File: config.mk
export PLATFORM = ihp-sg13g2
export DESIGN_NAME = prog_sop_eval
export DESIGN_NICKNAME = d
export VERILOG_FILES = /design/src/rtl/prog_sop_pkg.sv /design/src/rtl/sop_term_match.sv /design/src/rtl/prog_sop_eval.sv
export SDC_FILE = /design/constraint.sdc
export NUM_CORES = 1
export LEC_CHECK = 0
export BUFFER_PORTS_ARGS = -buffer_cell sg13g2_buf_2
export CORE_ASPECT_RATIO = 0.9
export CORE_MARGIN = 20
export CORE_UTILIZATION = 25
export CTS_CLUSTER_DIAMETER = 120
export DETAILED_ROUTE_END_ITERATION = 12
export SLEW_MARGIN = 10
export SYNTH_ARGS = -nofsm -noshare
export SYNTH_HDL_FRONTEND = slang
export SYNTH_SLANG_ARGS = --single-unit
File: constraint.sdc
create_clock -name clk -period 1.05 [get_ports clk]
set_input_delay 0.1575 -clock clk [delete_from_list [all_inputs] [get_ports clk]]
set_output_delay 0.1575 -clock clk [all_outputs]
set_load 0.1 [all_outputs]
File: src/rtl/prog_sop_pkg.sv
// Shared types for the programmable SOP/POS evaluator.
package prog_sop_pkg;

  // Widest supported input vector and term table.
  localparam int N_IN_MAX    = 16;
  localparam int N_TERMS_MAX = 32;

  // Index width for the default 9-term table.
  localparam int IDX_W_DEFAULT = 4;

  typedef enum logic {
    MODE_SOP = 1'b0,
    MODE_POS = 1'b1
  } sop_mode_e;

  // One term/clause entry. Sized for the widest input vector; only the low
  // N_IN bits of care/pol are meaningful for a given instance.
  typedef struct packed {
    logic                en;
    logic [N_IN_MAX-1:0] care;
    logic [N_IN_MAX-1:0] pol;
  } term_cfg_t;

  // Width of a term index port; never narrower than one bit.
  function automatic int idx_width(input int n_terms);
    return (n_terms > 1) ? $clog2(n_terms) : 1;
  endfunction

endpackage

File: src/rtl/sop_term_match.sv
// Combinational single-term matcher: product term (SOP) or sum clause (POS).
module sop_term_match
  import prog_sop_pkg::*;
#(
  parameter int N_IN = 5
) (
  input  term_cfg_t        cfg,
  input  sop_mode_e        mode,
  input  logic [N_IN-1:0]  in_data,
  output logic             hit
);

  logic [N_IN-1:0] care;
  logic [N_IN-1:0] pol;
  logic [N_IN-1:0] lit_ok;

  assign care   = cfg.care[N_IN-1:0];
  assign pol    = cfg.pol[N_IN-1:0];
  assign lit_ok = ~(in_data ^ pol);

  // Upper care/pol bits exist only to keep the entry type width-independent.
  generate
    if (N_IN < N_IN_MAX) begin : g_pad
      logic unused_hi;
      assign unused_hi = ^{cfg.care[N_IN_MAX-1:N_IN], cfg.pol[N_IN_MAX-1:N_IN]};
    end
  endgenerate

  // SOP: all cared literals true; POS: any cared literal true (disabled clause is 1).
  always_comb begin
    if (mode == MODE_SOP) begin
      hit = cfg.en & (&(lit_ok | ~care));
    end else begin
      hit = ~cfg.en | (|(lit_ok & care));
    end
  end

endmodule

File: src/rtl/prog_sop_eval.sv
// Programmable two-stage SOP/POS evaluator with valid/ready on both sides.
module prog_sop_eval
  import prog_sop_pkg::*;
#(
  parameter  int N_IN    = 5,
  parameter  int N_TERMS = 9,
  localparam int IDX_W   = idx_width(N_TERMS)
) (
  input  logic               clk,
  input  logic               rst_n,
  input  logic               cfg_we,
  input  logic [IDX_W-1:0]   cfg_idx,
  input  logic               cfg_en,
  input  logic [N_IN-1:0]    cfg_care,
  input  logic [N_IN-1:0]    cfg_pol,
  input  logic               mode_we,
  input  logic               cfg_mode,
  input  logic               in_valid,
  output logic               in_ready,
  input  logic [N_IN-1:0]    in_data,
  output logic               out_valid,
  input  logic               out_ready,
  output logic               out_y,
  output logic [N_TERMS-1:0] out_hits
);

  sop_mode_e          mode_reg;
  logic [N_TERMS-1:0] hits_comb;

  logic               s1_v_reg;
  logic [N_TERMS-1:0] s1_hits_reg;
  sop_mode_e          s1_mode_reg;

  logic               out_valid_reg;
  logic               out_y_reg;
  logic [N_TERMS-1:0] out_hits_reg;

  logic               adv2;
  logic               accept;
  logic               y_next;

  // Stage 2 takes a token when it is empty or its current result is consumed.
  assign adv2     = s1_v_reg & (~out_valid_reg | out_ready);
  assign in_ready = ~s1_v_reg | adv2;
  assign accept   = in_valid & in_ready;

  // Term table: one entry register plus its matcher per term. Indices beyond
  // the table never compare equal to any gi, so such writes are dropped.
  generate
    for (genvar gi = 0; gi < N_TERMS; gi++) begin : g_term
      term_cfg_t cfg_reg;

      // Entry write; cleared on reset so every term starts disabled.
      always_ff @(posedge clk or negedge rst_n) begin
        if (!rst_n) begin
          cfg_reg <= '0;
        end else if (cfg_we && (cfg_idx == IDX_W'(gi))) begin
          cfg_reg.en   <= cfg_en;
          cfg_reg.care <= N_IN_MAX'(cfg_care);
          cfg_reg.pol  <= N_IN_MAX'(cfg_pol);
        end
      end

      sop_term_match #(.N_IN(N_IN)) u_match (
        .cfg     (cfg_reg),
        .mode    (mode_reg),
        .in_data (in_data),
        .hit     (hits_comb[gi])
      );
    end
  endgenerate

  // Mode register; independent of the term write so both may land together.
  always_ff @(posedge clk or negedge rst_n) begin
    if (!rst_n) begin
      mode_reg <= MODE_SOP;
    end else if (mode_we) begin
      mode_reg <= sop_mode_e'(cfg_mode);
    end
  end

  // Stage 1: capture hits and the mode they were computed under.
  always_ff @(posedge clk or negedge rst_n) begin
    if (!rst_n) begin
      s1_v_reg    <= 1'b0;
      s1_hits_reg <= '0;
      s1_mode_reg <= MODE_SOP;
    end else if (accept) begin
      s1_v_reg    <= 1'b1;
      s1_hits_reg <= hits_comb;
      s1_mode_reg <= mode_reg;
    end else if (adv2) begin
      s1_v_reg    <= 1'b0;
    end
  end

  // Reduce the captured hits using the mode that travelled with them.
  always_comb begin
    y_next = (s1_mode_reg == MODE_SOP) ? (|s1_hits_reg) : (&s1_hits_reg);
  end

  // Stage 2: result register, held steady while the consumer stalls.
  always_ff @(posedge clk or negedge rst_n) begin
    if (!rst_n) begin
      out_valid_reg <= 1'b0;
      out_y_reg     <= 1'b0;
      out_hits_reg  <= '0;
    end else if (adv2) begin
      out_valid_reg <= 1'b1;
      out_y_reg     <= y_next;
      out_hits_reg  <= s1_hits_reg;
    end else if (out_ready) begin
      out_valid_reg <= 1'b0;
    end
  end

  assign out_valid = out_valid_reg;
  assign out_y     = out_y_reg;
  assign out_hits  = out_hits_reg;

endmodule

==> results of run 1 <==
[cells in the mapped netlist, drive strengths merged (3+ instances only)]
| library cell | count | area (um2) |
|---|---|---|
| a22oi | 27 | 292.9 |
| buf | 30 | 580.6 |
| dfrbpq | 122 | 5977 |
| inv | 12 | 72.58 |
| mux2 | 102 | 1851 |
| nand2 | 32 | 246.8 |
| nand2b | 3 | 27.22 |
| nand4 | 13 | 141.5 |
| nor2 | 4 | 43.55 |
| nor2b | 36 | 326.6 |
| nor4 | 5 | 87.09 |
| o21ai | 20 | 181.4 |
| or4 | 18 | 261.3 |
| xnor2 | 45 | 653.2 |
[cell families after synthesis]
group                  Yosys count  synth area share
AND/OR/NAND/NOR                115            0.1100
buffers and inverters           42           0.06045
multiplexers                   102            0.1713
AO/OA/AOI/OAI                   48           0.04474
flip-flops                     122            0.5531
XOR/XNOR                        45           0.06045
[critical path, stage by stage, from the launching register on]
cell and delay (ns):
dfrbpq_2 0.19, nand3b_1 0.10, buf_2 0.12, buf_16 0.09
[routing by layer]
metal / up-vias / share of wire / track usage
Metal5: - / 0 / 0
Metal2: 1918 / 0.48 / 0.1049
Metal3: 47 / 0.50 / 0.08740
Metal1: 2135 / - / -
Metal4: 0 / 0.014 / 0.0004268
[timing repair]
| action | 4_1_cts | 5_1_grt |
|---|---|---|
| resized for setup | 3 | 2 |
| hold buffers | 9 | 0 |
| setup buffers | 2 | 3 |
| endpoints found under the setup margin | 1 | 1 |
| hold endpoints to repair | 8 | 0 |
| pin swaps | 1 | 1 |
| cloned | 0 | 0 |
[metrics by stage]
stage	std cells	hold slack, ns	instance area [um2]	setup slack (ns)	power (mW)
after floorplan	474	0.2313	10830	-0.6579	9.946
after global placement	581	0.2755	11680	-0.1018	10.70
after detailed placement	581	0.2790	11680	-0.1062	10.73
after CTS	647	0.01002	13390	0.003167	17.12
after global routing	650	0.009547	13440	-0.03212	17.68
final	650	0.02181	13440	0.01916	17.07
[area by class of cell]
class | count | share of cell area
Clock buffer | 49 | 0.1119
Inverter | 12 | 0.005401
Timing Repair Buffer | 151 | 0.1244
Sequential cell | 122 | 0.4450
Multi-Input combinational cell | 310 | 0.3108
Clock inverter | 6 | 0.002430
[how the worst max path moves through the flow]
stage                     slack (ns)  startpoint        endpoint
after detailed placement       -0.11  in_data[0]  s1_hits_reg[5]
after CTS                      0.003    s1_v_reg        in_ready
final                           0.02   out_valid        in_ready
after global routing           -0.03   out_valid        in_ready
after floorplan                -0.66   out_valid     s1_mode_reg
after global placement         -0.10  in_data[0]  s1_hits_reg[5]
[where the power goes]
part	switching (mW)	internal (mW)
clock network	1.82	4.52
registers	0.494	7.71
logic	1.32	1.21
==> flow_summary.toml, run 1 <==
[status]
outcome = "finished with violations"
violations = "max-fanout violations"

[global_routing]
grt_pass1_wl_um = 32430
grt_antenna_before_repair = 0
globalRouteTotalUtil = 0.04783
grt_max_degree = 17
grt.overflow.total = 0
grt_pass1_vias = 4433

[critical_path]
worst_ep_required_time_ns = 0.89
reg2reg_from = "out_valid"
r2r_end = "s1_hits_reg[3]"
arrival_ns = 0.87
criticalPathCategory = "reg2out"
worstRegToRegCells = 8
cp-end-kind = "output port"
critical_path.max_fanout = 3
crit_path_start_kind = "flip-flop"
ff2ff_setup_slack_ns = 0.07

[floorplanning]
die_y_um = 237.2
dieArea_um2 = 61480
start_util = 0.2561
taps = 0
rows = 51
die_width_um = 259.2
core_area_um2 = 42200
io_pins = 39

[sta]
worst_pin_slew_ns = 0.2606
period_minus_slack_ns = 1.031
fin_crit_sh = 0.9817
drv_fanout = 1
slew_headroom = 0.8961
final.setup.tns_ns = 0
hold_viol_final = 0
rsz0062_at_grt = "true"
clock-skew-final_ns = 0.005488
max_freq_ghz = 0.9701
slew_violations = 0
setup_viol = 0

[worst_hold_path]
hold-path-cell-count = 2
hp-start = "cfg_pol[1]"
min_path_type = "in2reg"
whs_endpoint = "g_term[5].cfg_reg[1]"

[placed_design]
port_buffers = 38
hpwl_um = 16030
place_congestion = 0.4686

[logic_synthesis]
avgSynthCellArea_um2 = 22.80
ys_ff_latch = 122
netlist_instances = 474
syn_nets = 501
syn_area_um2 = 10810
yosysWarnings = 1
synth_top_flop_cell = "dfrbpq_1"
synthDistinctLibCells = 26
yosysSeqAreaShare = 0.5531

[layout]
fillers = 2676
regArea_um2 = 5980
nNetsFinal = 673
final_core_util = 0.3185
drive_gt1_frac = 0.2185
multi_input_area_um2 = 4177
final_common_cell = "dfrbpq_1"
area_growth_pct = 24.34
final_cell_mix = "dfrbpq_1, mux2_1, buf_1"
largest_reg_flops = 99
antennaDiodeCount = 0

[drt]
wl_per_cell_um = 32.95
metal4_length_um = 304
ant_nets = 0
first_iter_violations = 164
vias = 4100
viasPerCell = 6.308
routed-wl-metal3_um = 10780
first_pass_iters = 4
drcViolationCount = 0
wl_metal2_um = 10330
wl_um = 21420

[power]
ir_drop_mv = 9.552
leakagePower_nw = 1910
powerDensity_nw_per_um2 = 1271

[clock_tree]
path_clk_slew_ns = 0.02
htree_levels = 5
clk_path_buf_depth = 3
clockRootBuffer = "buf_8"
clock_latency_ns = 0.37
cts_tree = "done"
cts_buffers = 49
cts.sinks = 122

[run]
maxCapViolations = 0
No activity file was read; power rests on OpenSTA's default activity.
==> run 2, diff against run 1 <==
- CORE_MARGIN: 20 -> not set
- CTS_BUF_LIST: not set -> sg13g2_buf_8 sg13g2_buf_16
- clock period: 1.05 -> 1.1 ns (I/O delays scaled with it)
==> run 2 against run 1 <==
Against the previous run:
- the flow still finishes with violations (max-fanout violations)
- die area is 4.0% lower
- first-iteration DRC count is 7.9% lower
- core utilization shrank 0.86 points
- clock skew rose by 0.0064 ns
- non-clock buffer count shrank 19
- sequential share of layout area up 1.2 points
- critical path type unchanged
- largest power group unchanged
==> flow_summary.toml, run 2 (same netlist as run 1, synthesis figures left out) <==
[sta]
drv_fanout = 1
clock-skew-final_ns = 0.01190
max_freq_ghz = 0.9723
period_minus_slack_ns = 1.028
worst_pin_slew_ns = 0.2773
slew_violations = 0
fin_crit_sh = 0.9349
slew_headroom = 0.8894
final.setup.tns_ns = 0
timing.hold.ws_ns = 0.01098
setup_viol = 0
hold_viol_final = 0

[critical_path]
criticalPathCategory = "reg2out"
cp-end-kind = "output port"
cp.depth = 3
cp_top_family = "buffers and inverters"
arrival_ns = 0.86
crit_buf_inv = 2
slowest_stage = "dfrbpq_2"
worstRegToRegCells = 7
crit_path_start_kind = "flip-flop"
critPathMaxStageDelay_ns = 0.19
worst_ep_required_time_ns = 0.94
critical_path.max_fanout = 3
worstPathCellList = "nand3b_1 > buf_2 > buf_16"

[floorplanning]
core_area_um2 = 42200
rows = 51
io_pins = 39
die_width_um = 254.2
start_util = 0.2561
dieArea_um2 = 59030
taps = 0
die_y_um = 232.2

[layout]
fillers = 2690
largest_reg_flops = 99
antennaDiodeCount = 0
drive_gt1_frac = 0.2139
final_core_util = 0.3098
area_growth_pct = 20.97
final_cell_mix = "dfrbpq_1, mux2_1, buf_1"
final_common_cell = "dfrbpq_1"
nNetsFinal = 654

[drt]
vias = 3942
viasPerCell = 6.247
first_iter_violations = 151
first_pass_iters = 4
drcViolationCount = 0
wl_um = 20660
wl_per_cell_um = 32.74
ant_nets = 0

[power]
powerDensity_nw_per_um2 = 1234
ir_drop_mv = 25.71
leakagePower_nw = 1924

[placed_design]
place_congestion = 0.4619
hpwl_um = 15610
port_buffers = 38

[clock_tree]
cts_buffers = 49
path_clk_slew_ns = 0.02
clock_latency_ns = 0.37
cts.sinks = 122
clk_path_buf_depth = 3
htree_levels = 5
cts_tree = "done"
clockRootBuffer = "buf_8"

[global_routing]
grt_antenna_before_repair = 0
grt.overflow.total = 0
grt_pass1_vias = 4355
grt_pass1_wl_um = 31410
grt_max_degree = 17
globalRouteTotalUtil = 0.04719

[status]
violations = "max-fanout violations"
outcome = "finished with violations"

[run]
maxCapViolations = 0

[worst_hold_path]
min_path_type = "in2reg"
hold-path-cell-count = 2
[run 2: cell count changes in the layout (fill, tap and decap cells not counted), sizes merged]
| cell | change |
|---|---|
| dlygate4sd3 | -4 |
| buf | -15 |
[run 2: final timing paths]
check	endpoint	slack (ns)	start
setup reg to reg	s1_hits_reg[8]	0.09	s1_v_reg
max in group asynchronous	g_term[2].cfg_reg[19]	0.44	rst_n
setup / recovery	in_ready	0.07	s1_v_reg
hold / removal	g_term[8].cfg_reg[3]	0.01	cfg_pol[3]
hold reg to reg	out_y	0.28	out_y
min in group asynchronous	g_term[0].cfg_reg[16]	0.21	rst_n
[run 2: power breakdown]
group	switching, mW	internal, mW
Clock	1.67	4.31
Sequential	0.505	7.36
Combinational	1.18	1.10
Total	3.36	12.8
[run 2: stage by stage]
stage	instance area (um2)	std cells	worst slack (ns)	power (mW)
after floorplan	10830	474	-0.6079	9.494
after global placement	11390	567	-0.04872	10.14
after detailed placement	11390	568	-0.03724	10.16
after CTS	13030	628	0.009913	16.19
after global routing	13070	631	-0.01165	16.70
final	13070	631	0.07156	16.14
[run 2: layer usage]
| metal | wire length, um | vias up | part of all wire | GRT usage |
|---|---|---|---|---|
| Metal5 | 0 | - | 0 | 0 |
| Metal4 | 371 | 0 | 0.018 | 0.0004396 |
| Metal3 | 10690 | 47 | 0.52 | 0.08944 |
| Metal2 | 9598 | 1798 | 0.46 | 0.09927 |
| Metal1 | - | 2097 | - | - |
[run 2: cell type report]
class / count / area, um2 / share of cell area
inverter: 12 / 72.58 / 0.005552
clock buffer: 49 / 1504 / 0.1151
clock inverter: 6 / 32.66 / 0.002498
timing repair buffer: 132 / 1306 / 0.09993
sequential: 122 / 5980 / 0.4575
multi-input combinational: 310 / 4177 / 0.3195
[run 2: repair_timing]
action                                  CTS  global route
pin swaps                                 0             1
hold buffers                              5             0
endpoints found under the hold margin     4             0
endpoints found under the setup margin    1             1
cloned                                    0             0
resized for setup                         2             3
setup buffers                             0             3
==> run 3, diff against run 2 <==
- REMOVE_ABC_BUFFERS: not set -> 1
==> run 3 against run 2 <==
Against the previous run:
- the flow still finishes with violations (max-fanout violations)
- register-to-register slack worse by 0.07 ns
- wire length grew 0.91%
- sequential power about the same
- hold slack improved by 0.031 ns
- power rose by 0.42%
- clock skew decreased by 0.0029 ns
- sequential share of layout area is 0.31 points lower
- non-clock buffer count rose by 3
- design area grew 0.61%
==> flow_summary.toml, run 3 (same netlist as run 1, synthesis figures left out) <==
[power]
power.internal_mw = 12.79
p_switching_mw = 3.417
leakagePower_nw = 1922
clkPwrFrac = 0.371
switching_share = 0.2108
ir_drop_mv = 8.939
seq_power_share = 0.485
p_total_mw = 16.21
pwr-share-comb = 0.144
powerDensity_nw_per_um2 = 1232

[sta]
worst_pin_slew_ns = 0.2363
period_minus_slack_ns = 1.082
clock-skew-final_ns = 0.009024
hold_viol_final = 0
slew_headroom = 0.9058
timing.hold.ws_ns = 0.04179
drv_fanout = 1
final.setup.tns_ns = 0
setup_ws_ns = 0.01771
fin_crit_sh = 0.9839
rsz0062_at_grt = "true"
setup_viol = 0
slew_violations = 0
max_freq_ghz = 0.9240

[run]
maxCapViolations = 0

[critical_path]
critPathMaxStageDelay_ns = 0.18
cp.depth = 6
cp_top_family = "compound AO/OA/AOI/OAI gates"
ff2ff_setup_slack_ns = 0.02
worstPathCellList = "xnor2_1 > a22oi_1 > nand4_1 > buf_4 > a22oi_1 > nand2_1"
cp-startpoint = "g_term[4].cfg_reg[0]"
worstRegToRegCells = 6
critical_path.endpoint = "s1_hits_reg[4]"
crit_buf_inv = 1
reg2reg_from = "g_term[4].cfg_reg[0]"
cp-end-kind = "flip-flop"
cp_common_cell = "a22oi_1"
worst_ep_required_time_ns = 1.33
crit_path_start_kind = "flip-flop"
criticalPathCategory = "reg2reg"
r2r_end = "s1_hits_reg[4]"
arrival_ns = 1.31
critical_path.max_fanout = 2
slowest_stage = "dfrbpq_1"

[clock_tree]
clock_latency_ns = 0.36
htree_levels = 5
cts.sinks = 122
clk_path_buf_depth = 3
path_clk_slew_ns = 0.02
cts_buffers = 49
cts_tree = "done"
clockRootBuffer = "buf_8"

[layout]
largest_reg_flops = 99
nNetsFinal = 657
final_cells = 634
final_common_cell = "dfrbpq_1"
final_core_util = 0.3117
final_cell_mix = "dfrbpq_1, mux2_1, buf_2"
fin_area_um2 = 13150
drive_gt1_frac = 0.2208
area_growth_pct = 21.71
antennaDiodeCount = 0

[worst_hold_path]
min_path_type = "in2reg"
hp-start = "cfg_pol[4]"
hold-path-cell-count = 2

[placed_design]
placed_cells = 566
place_area_um2 = 11430
place_congestion = 0.4555
hpwl_um = 15890
pre_cts_ws_ns = -0.09989
port_buffers = 38

[floorplanning]
core_area_um2 = 42200
rows = 51
dieArea_um2 = 59030
start_util = 0.2561
die_width_um = 254.2
die_y_um = 232.2
taps = 0
io_pins = 39

[global_routing]
grt_pass1_wl_um = 31740
grt_antenna_before_repair = 0
globalRouteTotalUtil = 0.04778
grt_pass1_vias = 4338
grt.overflow.total = 0
grt_max_degree = 17

[drt]
wl_per_cell_um = 32.88
drcViolationCount = 0
vias = 4003
ant_nets = 0
first_pass_iters = 4
wl_um = 20850
first_iter_violations = 152
viasPerCell = 6.314

[status]
violations = "max-fanout violations"
outcome = "finished with violations"
==> run 3: layout make-up <==
cell class,instances,area (um2)
clock buffer,49,1504
clock inverter,6,32.66
fill,2682,29040
inverter,12,72.58
multi-input combinational,310,4177
sequential,122,5977
timing repair buffer,135,1390
==> run 3: power by group through the flow <==
stage	combinational [mW]	clock (mW)	sequential [mW]
2_1_floorplan	1.24	0	8.15
3_3_place_gp	2.27	0	7.89
3_5_place_dp	2.29	0	7.90
4_1_cts	2.32	6.04	7.87
5_1_grt	2.51	6.30	7.97
6_report	2.33	6.02	7.86
==> run 3: worst min path at each step <==
stage	end	slack [ns]
finish	g_term[5].cfg_reg[4]	0.04
global route	g_term[5].cfg_reg[3]	0.02
CTS	out_valid	0.02
detailed placement	out_y	0.28
global placement	out_y	0.28
floorplan	mode_reg	0.24
==> run 3: what timing repair did <==
action / 4_1_cts / 5_1_grt
setup buffers: 0 / 3
hold buffers: 10 / 0
pin swaps: 3 / 4
gates resized for setup: 1 / 0
endpoints found under the setup margin: 2 / 2
endpoints found under the hold margin: 9 / 0
==> run 3: metal layers <==
metal   global-route usage  wire [um]  vias to the layer above
Metal4                   0        400                        0
Metal3             0.08565      10210                       54
Metal2              0.1072      10240                     1849
Metal5                   0          0                        -
Metal1                   -          -                     2100
==> run 3: worst register-to-register path: cells and delay by family, from the launching register on <==
kind,cells,stage delay [ns]
and+or+nand+nor,2,0.24
AOI/OAI and AO/OA,2,0.31
xor gates and xnor gates,1,0.11
buffers and inverters,1,0.11
DFF,1,0.18
